File: src/rtl/dlfloat16_pkg.sv
// Shared definitions for the DLFloat16 add/sub issue block.
//   DLF16_NAN      : all-ones DLFloat16 pattern treated as NaN by the issue filter
//   ENA_ADDSUB     : 4-bit enable opcode selecting the add/sub unit
//   ENA_IDLE       : enable opcode when nothing is issued
//   EXC_*          : bit positions in the 5-bit exception vector
//   rsp_entry_t    : one response FIFO entry {result, exc, tag}
package dlfloat16_pkg;

  localparam logic [15:0] DLF16_NAN  = 16'hFFFF;
  localparam logic [3:0]  ENA_ADDSUB = 4'b0001;
  localparam logic [3:0]  ENA_IDLE   = 4'b0000;

  localparam int EXC_W         = 5;
  localparam int EXC_INVALID   = 4;
  localparam int EXC_INEXACT   = 3;
  localparam int EXC_OVERFLOW  = 2;
  localparam int EXC_UNDERFLOW = 1;
  localparam int EXC_DIV_ZERO  = 0;

  // Exception vector reported for a request that was filtered instead of issued.
  localparam logic [EXC_W-1:0] EXC_NAN_BYPASS = 5'b10000;

  // Tag width carried in the FIFO entry; the top-level TAG_W is expected to match.
  localparam int RSP_TAG_W = 4;

  typedef struct packed {
    logic [15:0]          result;
    logic [EXC_W-1:0]     exc;
    logic [RSP_TAG_W-1:0] tag;
  } rsp_entry_t;

endpackage

File: src/rtl/dlfloat16_rsp_fifo.sv
// Synchronous response FIFO of rsp_entry_t with wrap-bit pointers.
// Ports:
//   clk, rst_n    : clock, asynchronous active-low reset (pointers only)
//   i_push        : write i_push_data at the tail
//   i_push_data   : entry to write
//   i_pop         : remove the head entry (ignored when empty)
//   o_head        : current head entry (undefined when empty)
//   o_empty       : no entries stored
//   o_full        : DEPTH entries stored
//   o_count       : current occupancy, 0..DEPTH
module dlfloat16_rsp_fifo
  import dlfloat16_pkg::*;
#(
  parameter int DEPTH = 4,
  localparam int AW = $clog2(DEPTH),
  localparam int CW = AW + 1
) (
  input  logic          clk,
  input  logic          rst_n,
  input  logic          i_push,
  input  rsp_entry_t    i_push_data,
  input  logic          i_pop,
  output rsp_entry_t    o_head,
  output logic          o_empty,
  output logic          o_full,
  output logic [CW-1:0] o_count
);

  rsp_entry_t  r_mem [DEPTH];
  logic [AW:0] r_wr_ptr;
  logic [AW:0] r_rd_ptr;
  logic        w_pop;

  // Same index with differing wrap bits means the write pointer lapped the read pointer.
  assign o_empty = (r_wr_ptr == r_rd_ptr);
  assign o_full  = (r_wr_ptr[AW-1:0] == r_rd_ptr[AW-1:0]) && (r_wr_ptr[AW] != r_rd_ptr[AW]);
  assign o_count = r_wr_ptr - r_rd_ptr;
  assign o_head  = r_mem[r_rd_ptr[AW-1:0]];
  assign w_pop   = i_pop & ~o_empty;

  always_ff @(posedge clk or negedge rst_n) begin
    if (!rst_n) begin
      r_wr_ptr <= '0;
      r_rd_ptr <= '0;
    end else begin
      if (i_push) r_wr_ptr <= r_wr_ptr + 1'b1;
      if (w_pop)  r_rd_ptr <= r_rd_ptr + 1'b1;
    end
  end

  always_ff @(posedge clk) begin
    if (i_push) r_mem[r_wr_ptr[AW-1:0]] <= i_push_data;
  end

  // The issuer's credit scheme must never let a capture land on a full FIFO.
  a_no_overflow: assert property (@(posedge clk) disable iff (!rst_n) !(i_push && o_full));

endmodule

File: src/rtl/dlfloat16_fpu_issue.sv
// Initiator side of the DLFloat16 add/sub datapath.
// Accepts tagged requests, registers operands into the add/sub unit with a
// one-cycle ENA_ADDSUB pulse, tracks the fixed FPU_LAT result latency with a
// tag pipe, captures {result, exceptions} into an in-order response FIFO and
// keeps sticky exception flags of everything popped.
// Optional build macro: DLF16_ISSUE_NAN_FILTER_EN -- requests with an operand
// equal to 16'hFFFF are accepted but not issued; they return FFFF / 5'b10000
// in order through the same pipe.
// Ports:
//   clk, rst_n                  : clock, asynchronous active-low reset
//   i_req_valid/o_req_ready     : request handshake (ready from credit counts only)
//   i_req_op, i_req_a, i_req_b  : 0=add/1=sub, DLFloat16 operands
//   i_req_tag                   : returned unchanged with the response
//   o_fpu_a/o_fpu_b/o_fpu_op    : registered operands/op to the add/sub unit
//   o_fpu_ena                   : ENA_ADDSUB for one cycle per issue, else ENA_IDLE
//   i_fpu_c_out, i_fpu_exc      : add/sub result (bits[15:0]) and exceptions
//   o_rsp_valid/i_rsp_ready     : response handshake
//   o_rsp_result/exc/tag        : FIFO head (zero when empty)
//   o_flags, i_clr_flags        : sticky OR of popped exceptions, synchronous clear
module dlfloat16_fpu_issue
  import dlfloat16_pkg::*;
#(
  parameter int FPU_LAT   = 1,
  parameter int RSP_DEPTH = 4,
  parameter int TAG_W     = RSP_TAG_W
) (
  input  logic             clk,
  input  logic             rst_n,
  input  logic             i_req_valid,
  output logic             o_req_ready,
  input  logic             i_req_op,
  input  logic [15:0]      i_req_a,
  input  logic [15:0]      i_req_b,
  input  logic [TAG_W-1:0] i_req_tag,
  output logic [15:0]      o_fpu_a,
  output logic [15:0]      o_fpu_b,
  output logic             o_fpu_op,
  output logic [3:0]       o_fpu_ena,
  input  logic [31:0]      i_fpu_c_out,
  input  logic [4:0]       i_fpu_exc,
  output logic             o_rsp_valid,
  input  logic             i_rsp_ready,
  output logic [15:0]      o_rsp_result,
  output logic [4:0]       o_rsp_exc,
  output logic [TAG_W-1:0] o_rsp_tag,
  output logic [4:0]       o_flags,
  input  logic             i_clr_flags
);

  localparam int CW = $clog2(RSP_DEPTH) + 1;

  logic             w_accept;
  logic             w_nan_req;
  logic             w_cap;
  logic             w_pop;
  logic [CW-1:0]    w_occ;
  logic [CW:0]      w_credit_sum;
  logic             w_fifo_empty;
  logic             w_fifo_full;
  rsp_entry_t       w_push_entry;
  rsp_entry_t       w_head;
  logic             w_unused;

  logic [15:0]      r_fpu_a;
  logic [15:0]      r_fpu_b;
  logic             r_fpu_op;
  logic [3:0]       r_fpu_ena;
  logic [CW-1:0]    r_inflight;
  logic [4:0]       r_flags;

  // Stage 0 coincides with the o_fpu_ena cycle; stage FPU_LAT is the cycle the
  // add/sub result is valid and gets captured.
  logic [FPU_LAT:0] r_vld_p;
  logic [FPU_LAT:0] r_byp_p;
  logic [TAG_W-1:0] r_tag_p [FPU_LAT+1];

`ifdef DLF16_ISSUE_NAN_FILTER_EN
  assign w_nan_req = (i_req_a == DLF16_NAN) || (i_req_b == DLF16_NAN);
`else
  assign w_nan_req = 1'b0;
`endif

  // Credits count both ops still in the FPU and entries waiting in the FIFO,
  // so every capture is guaranteed a free slot.
  assign w_credit_sum = {1'b0, r_inflight} + {1'b0, w_occ};
  assign o_req_ready  = (w_credit_sum < (CW+1)'(RSP_DEPTH));
  assign w_accept     = i_req_valid & o_req_ready;
  assign w_cap        = r_vld_p[FPU_LAT];
  assign w_pop        = o_rsp_valid & i_rsp_ready;

  always_ff @(posedge clk or negedge rst_n) begin
    if (!rst_n) begin
      r_fpu_a    <= '0;
      r_fpu_b    <= '0;
      r_fpu_op   <= 1'b0;
      r_fpu_ena  <= ENA_IDLE;
      r_vld_p    <= '0;
      r_inflight <= '0;
    end else begin
      r_fpu_ena <= ENA_IDLE;
      if (w_accept && !w_nan_req) begin
        r_fpu_a   <= i_req_a;
        r_fpu_b   <= i_req_b;
        r_fpu_op  <= i_req_op;
        r_fpu_ena <= ENA_ADDSUB;
      end
      r_vld_p    <= {r_vld_p[FPU_LAT-1:0], w_accept};
      r_inflight <= r_inflight + CW'(w_accept) - CW'(w_cap);
    end
  end

  // Tag and bypass bits are qualified by r_vld_p, so they need no reset.
  always_ff @(posedge clk) begin
    r_tag_p[0] <= i_req_tag;
    r_byp_p    <= {r_byp_p[FPU_LAT-1:0], w_nan_req};
    for (int i = 1; i <= FPU_LAT; i++) begin
      r_tag_p[i] <= r_tag_p[i-1];
    end
  end

  // ---- capture stage: FPU result enters the response FIFO ----
  always_comb begin
    w_push_entry.result = r_byp_p[FPU_LAT] ? DLF16_NAN      : i_fpu_c_out[15:0];
    w_push_entry.exc    = r_byp_p[FPU_LAT] ? EXC_NAN_BYPASS : i_fpu_exc;
    w_push_entry.tag    = RSP_TAG_W'(r_tag_p[FPU_LAT]);
  end

  dlfloat16_rsp_fifo #(
    .DEPTH (RSP_DEPTH)
  ) u_rsp_fifo (
    .clk         (clk),
    .rst_n       (rst_n),
    .i_push      (w_cap),
    .i_push_data (w_push_entry),
    .i_pop       (w_pop),
    .o_head      (w_head),
    .o_empty     (w_fifo_empty),
    .o_full      (w_fifo_full),
    .o_count     (w_occ)
  );

  // Clear takes effect before the OR so a coincident pop leaves only its own exc.
  always_ff @(posedge clk or negedge rst_n) begin
    if (!rst_n) begin
      r_flags <= '0;
    end else if (w_pop) begin
      r_flags <= (i_clr_flags ? 5'b0 : r_flags) | w_head.exc;
    end else if (i_clr_flags) begin
      r_flags <= '0;
    end
  end

  // Head fields are masked so stale storage never shows on the response port.
  assign o_rsp_valid  = ~w_fifo_empty;
  assign o_rsp_result = o_rsp_valid ? w_head.result : 16'h0;
  assign o_rsp_exc    = o_rsp_valid ? w_head.exc    : 5'h0;
  assign o_rsp_tag    = o_rsp_valid ? TAG_W'(w_head.tag) : '0;

  assign o_fpu_a   = r_fpu_a;
  assign o_fpu_b   = r_fpu_b;
  assign o_fpu_op  = r_fpu_op;
  assign o_fpu_ena = r_fpu_ena;
  assign o_flags   = r_flags;

  // Upper result half is outside the DLFloat16 format; full is implied by credits.
  assign w_unused = ^{i_fpu_c_out[31:16], w_fifo_full};

endmodule

File: config.mk
export PLATFORM = ihp-sg13g2
export DESIGN_NAME = dlfloat16_fpu_issue
export DESIGN_NICKNAME = d
export VERILOG_FILES = /design/src/rtl/dlfloat16_pkg.sv /design/src/rtl/dlfloat16_rsp_fifo.sv /design/src/rtl/dlfloat16_fpu_issue.sv
export SDC_FILE = /design/constraint.sdc
export NUM_CORES = 1
export LEC_CHECK = 0
export ABC_AREA = 1
export BUFFER_PORTS_ARGS = -buffer_cell sg13g2_buf_2
export CAP_MARGIN = 20
export CORE_UTILIZATION = 37
export DETAILED_ROUTE_END_ITERATION = 12
export PLACE_DENSITY = 0.63
export SETUP_SLACK_MARGIN = 0.05
export SYNTH_ARGS = -nofsm -noshare
export SYNTH_HDL_FRONTEND = slang
export SYNTH_SLANG_ARGS = --single-unit
File: constraint.sdc
create_clock -name clk -period 2.37 [get_ports clk]
set_input_delay 0.3555 -clock clk [delete_from_list [all_inputs] [get_ports clk]]
set_output_delay 0.3555 -clock clk [all_outputs]
set_load 0.02 [all_outputs]
== After elaboration in Yosys (flattened, before gate mapping) ==
Memories as Yosys holds them, arrays and structs flattened.
Cells that the tools add are included.

* Bits in registers: 53
* Output and inout bits: 69
* Memories kept: 2
* Logic and storage cells: 32
* RAM bits: 108

* $lt $le $gt $ge: 1
* Add/subtract/negate cells: 6
* Bitwise logic cells: 5
* Muxes and demuxes: 8
* Eq/ne operators: 1

{| class="wikitable"
|+ Memory list
! name !! words !! bits a word !! read ports !! clocked after Yosys merged registers in !! wr ports !! RTL line !! source
|-
| u_rsp_fifo.r_mem || 4 || 25 || 1 || 0 || 1 || dlfloat16_rsp_fifo.sv:29 || <nowiki>rsp_entry_t r_mem [DEPTH];</nowiki>
|-
| r_tag_p || 2 || 4 || 2 || 0 || 2 || dlfloat16_fpu_issue.sv:75 || <nowiki>logic [TAG_W-1:0] r_tag_p [FPU_LAT+1];</nowiki>
|}

{| class="wikitable"
|+ Operators by type and width
! operator !! count
|-
| 16-bit 2-to-1 mux || 1
|-
| 5-bit 2-to-1 mux || 3
|-
| 3-bit by 1-bit adder with 3-bit output, second input constant || 2
|-
| 5-bit OR || 1
|-
| 3-bit by 3-bit adder with 4-bit output || 1
|-
| 4-bit by 3-bit < comparator with 1-bit output, second input constant || 1
|-
| 4-bit 2-to-1 mux || 1
|-
| 3-bit by 1-bit adder with 3-bit output || 1
|-
| 1-bit AND || 3
|-
| 3-bit == test || 1
|-
| 1-bit 2-to-1 mux || 3
|-
| 3-bit by 1-bit subtractor with 3-bit output || 1
|-
| 3-bit subtractor || 1
|-
| 1-bit NOT || 1
|}

== Depth between registers and ports, before layout ==
* Depth after elaboration: 6
* Gate-level depth with buffers: 12
* Depth with buffers taken out: 10

== By module ==
Synthesis repeated with hierarchy kept, for this count alone.

* Cells, all modules: 675
* Area total of the unflattened synthesis: 12375.1 um^2

{| class="wikitable"
|+ Modules (own cells, without submodules)
! module !! times used !! seq. area each (um^2) !! cells an instance !! area an instance (um^2)
|-
| dlfloat16_rsp_fifo || 1 || 5192.8 || 507 || 8524.9
|-
| dlfloat16_fpu_issue || 1 || 2498.4 || 168 || 3850.2
|}

== Worst setup path after synthesis ==
OpenSTA, ideal clock, no wires.

* Kind: register -> output
* Start point: register u_rsp_fifo.r_rd_ptr[0]
* End point: output o_rsp_exc[0]
* Arrival time: 1.055 ns
* Buffers on the path: 2
* Setup slack: 0.960 ns
* Cell stages (with the launch flop): 8
* Path through: dfrbpq_1 > buf_16 > xor2_1 > inv_1 > nand3_1 > inv_1 > buf_2 > nor2_1

* Longest elaborated chain between the ends: 2

{| class="wikitable"
|+ RTL lines
! element !! RTL line !! source
|-
| start, declared || dlfloat16_rsp_fifo.sv:31 || <nowiki>logic [AW:0] r_rd_ptr;</nowiki>
|-
| start signal, assigned || dlfloat16_rsp_fifo.sv:47 || <nowiki>if (w_pop) r_rd_ptr <= r_rd_ptr + 1'b1;</nowiki>
|-
| memory 4 x 25 bit or 3-bit == test (tied branches) || n/a ||
|-
| 5-bit 2-to-1 mux * || dlfloat16_fpu_issue.sv:156 || <nowiki>assign o_rsp_exc = o_rsp_valid ? w_head.exc : 5'h0;</nowiki>
|-
| end, declared || dlfloat16_fpu_issue.sv:44 || <nowiki>output logic [4:0] o_rsp_exc,</nowiki>
|}

Mark *: on every way between the ends. The rest lies on a longest branch, timed or not.

== Worst setup path after layout ==
* Start point: register u_rsp_fifo.r_rd_ptr[0]
* End point: output o_rsp_result[10]

* Longest elaborated chain between the ends: 2

{| class="wikitable"
|+ RTL lines
! element !! RTL line !! source
|-
| memory 4 x 25 bit or 3-bit == test (tied branches) || n/a ||
|-
| 16-bit 2-to-1 mux * || dlfloat16_fpu_issue.sv:155 || <nowiki>assign o_rsp_result = o_rsp_valid ? w_head.result : 16'h0;</nowiki>
|-
| end, declared || dlfloat16_fpu_issue.sv:43 || <nowiki>output logic [15:0] o_rsp_result,</nowiki>
|}

Marks and branches as above.

==> flow_metrics.env <==
export IMPL_crit_path_cell_trace="buf_1, buf_2, buf_1, buf_1, o21ai_1, a21oi_1, a221oi_1, nor2_1, buf_2"
export IMPL_hold_class="in -> reg"
export IMPL_place_area_sq_mm=0.0143
export IMPL_max_stage_delay_ps=240
export IMPL_diodes=0
export IMPL_fmax_mhz=487
export IMPL_cp_end_kind="output port"
export IMPL_holdPathEnd="r_tag_p[0][0]"
export IMPL_worstRegToRegCells=8
export IMPL_share_comb_of_total_power_pct=28.5
export IMPL_post_place_cells=913
export IMPL_slew_headroom_pct=83.3
export IMPL_cp_max_fo=8
export IMPL_netSwitchingPower_mw=3.28
export IMPL_status="finished, violations left"
export IMPL_finalNonFillerCells=965
export IMPL_switching_share_pct=27.3
export IMPL_first_global_vias=5407
export IMPL_powerDensity_mw_per_mm2=761
export IMPL_drv_fanout=1
export IMPL_postSynthAreaPerCell_sq_um=18.7
export IMPL_finalCriticalPeriod_ps=2050
export IMPL_yosys_warnings=1
export IMPL_cp_start_kind="flop"
export IMPL_reg2reg_to="o_fpu_a[3]"
export IMPL_leakage_nw=1130
export IMPL_ios=148
export IMPL_cpMostUsedCell="buf_1"
export IMPL_cts_max_level=5
export IMPL_fin_util_pct=48.8
export IMPL_multiInputGateArea_sq_mm=0.00380
export IMPL_cap_violations=0
export IMPL_clk_pin_slew_ps=20
export IMPL_place_gp_congestion=0.489
export IMPL_clk_path_buf_depth=3
export IMPL_io_buffers=128
export IMPL_cts_tree="done"
export IMPL_rows=47
export IMPL_synth_cell_types=23
export IMPL_area_growth_pct=27.8
export IMPL_layout_commonest_cell="dfrbpq_1"
export IMPL_drt_iter0_drc=163
export IMPL_insertion_delay_ps=370
export IMPL_core_area_sq_mm=0.0324
export IMPL_hold_buffers=0
export IMPL_grt_overflow=0
export IMPL_ir_drop_mv=10.5
export IMPL_layout_common_cells="dfrbpq_1 (156), buf_2 (132), o21ai_1 (131), nand2_1 (118), tiehi (108)"
export IMPL_wire_per_inst_um=23.5
export IMPL_pwr_share_seq_pct=47.6
export IMPL_dpl_hpwl_mm=17.1
export IMPL_routed_via_count=5072
export IMPL_regToRegSetupSlack_ps=740
export IMPL_vias_per_cell=5.26
export IMPL_slowest_stage="dfrbpq_2"
export IMPL_critPathKind="reg -> out"
export IMPL_fill_cells=1923
export IMPL_drc=0
export IMPL_ys_ff_latch=157
export IMPL_regArea_sq_mm=0.00769
export IMPL_rsz0062_at_grt="false"
export IMPL_finalHoldViolations=0
export IMPL_violations="fanout limit"
export IMPL_clockPowerShare_pct=23.9
export IMPL_grt_first_pass_wirelength_mm=35.5
export IMPL_drt_wl_total_mm=22.6
export IMPL_start_util_pct=38.1
export IMPL_drive_above_1_share_pct=19.5
export IMPL_grt_max_degree=17
export IMPL_timing_final_crit_share_pct=86.7
export IMPL_root_buffer="buf_8"
export IMPL_antenna_found_initial=0
export IMPL_synth_yosys_seq_area_share_pct=62.2
export IMPL_synth_area_sq_mm=0.0124
export IMPL_hp_start="i_req_tag[0]"
export IMPL_setup_viol=0
export IMPL_worst_ep_arrival_time_ps=1700
export IMPL_tns_ps=0
export IMPL_grt_usage_pct=6.45
export IMPL_die_area_sq_mm=0.0474
export IMPL_fin_nets=1043
export IMPL_worst_pin_slew_ps=420
export IMPL_die_width_um=218
export IMPL_final_cell_area_sq_mm=0.0158
export IMPL_min_path_cells=1
export IMPL_clock_sinks=157
export IMPL_skew_ps=3.54
export IMPL_fp_dieH_um=218
export IMPL_p_int_mw=8.73
export IMPL_r2r_start="u_rsp_fifo.r_wr_ptr[0]"
export IMPL_synthCells=662
export IMPL_numCtsBuffers=49
export IMPL_crit_required_ps=2010
export IMPL_ant_nets=0
export IMPL_fin_total_pwr_mw=12.0
export IMPL_drtPass1Iterations=4
export IMPL_tap_cells=0
export IMPL_slew_violations=0
[per-stage QoR]
| stage | worst slack (ps) | hold WS, ps |
|---|---|---|
| floorplan | 960 | 184 |
| global placement | 601 | 185 |
| detailed placement | 555 | 184 |
| CTS | 140 | 51.2 |
| global route | 112 | 33.0 |
| finish | 316 | 76.6 |
[registers in the layout, summed over array words and instances, names as in the netlist]
name / flops
o_flags: 5
u_rsp_fifo.r_wr_ptr: 3
u_rsp_fifo.r_rd_ptr: 3
r_vld_p: 2
o_fpu_b: 16
u_rsp_fifo.r_mem: 100
o_fpu_a: 16
r_inflight: 3
r_tag_p: 8
o_fpu_op: 1
[power groups by stage]
stage	registers, mW	clock network, mW	logic (mW)
global placement	5.72	0	3.41
detailed placement	5.75	0	3.46
CTS	5.73	2.92	3.49
global route	5.82	3.04	3.83
finish	5.72	2.88	3.42
floorplan	5.81	0	2.24
[worst max path at each step]
stage | slack (ps) | to | startpoint | depth (start not counted)
floorplan | 960 | o_rsp_exc[0] | u_rsp_fifo.r_rd_ptr[0] | 7
global placement | 600 | o_rsp_result[9] | u_rsp_fifo.r_rd_ptr[0] | 9
finish | 320 | o_rsp_result[10] | u_rsp_fifo.r_rd_ptr[0] | 9
global route | 110 | o_rsp_exc[0] | u_rsp_fifo.r_rd_ptr[1] | 6
CTS | 140 | o_rsp_result[10] | u_rsp_fifo.r_rd_ptr[0] | 9
detailed placement | 560 | o_rsp_result[10] | u_rsp_fifo.r_rd_ptr[0] | 9
[cell families (layout without fill, tap and decap cells)]
logic type	Yosys count	after routing	synth area share, %
DFF	157	157	62.2
buffers and inverters	111	305	6.87
muxes	33	33	4.84
other	2	111	0.117
and+or+nand+nor	162	162	9.81
AOI/OAI and AO/OA	184	184	14.6
xor gates and xnor gates	13	13	1.53
[synth_stat cells]
master	count	area (sq um)
dfrbpq_1	157	7690
o21ai_1	131	1190
nand2_1	118	856
inv_1	61	332
buf_1	37	269
mux2_1	33	599
nor2_1	31	225
a21oi_1	28	254
a221oi_1	25	363
xnor2_1	7	102
buf_8	6	142
xor2_1	6	87.1
nand3_1	5	45.4
buf_2	4	36.3
nand2_2	3	32.7
nand2b_1	2	18.1
nor2b_1	2	18.1
buf_16	1	45.4
inv_2	1	7.26
inv_8	1	18.1
nor3_2	1	16.3
tiehi	1	7.26
tielo	1	7.26
[layout make-up]
cell class | count | area share (%)
multi-input cells | 392 | 24.1
repair buffers | 190 | 10.2
inverters | 63 | 2.26
clock inverters | 3 | 0.103
flip-flops and latches | 157 | 48.7
tie cells | 111 | 5.10
clock buffers | 49 | 9.52
[per-layer routing]
layer	vias up	global-route usage (%)	wire length, um
Metal1	2828	-	-
Metal2	2224	16.3	12900
Metal3	20	10.2	9630
Metal4	0	0	65
Metal5	-	0	0
[worst max-delay path: cells and delay by family, from the launching register on]
kind	cells	cell delay, ps
AO/OA/AOI/OAI	3	250
buffers and inverters	5	740
flip-flops	1	240
AND/OR/NAND/NOR	1	80
[repair_timing]
action	CTS	global route
setup buffers	0	0
gates resized for setup	0	2
endpoints found under the setup margin	0	3
(Power assumes the default switching activity.)
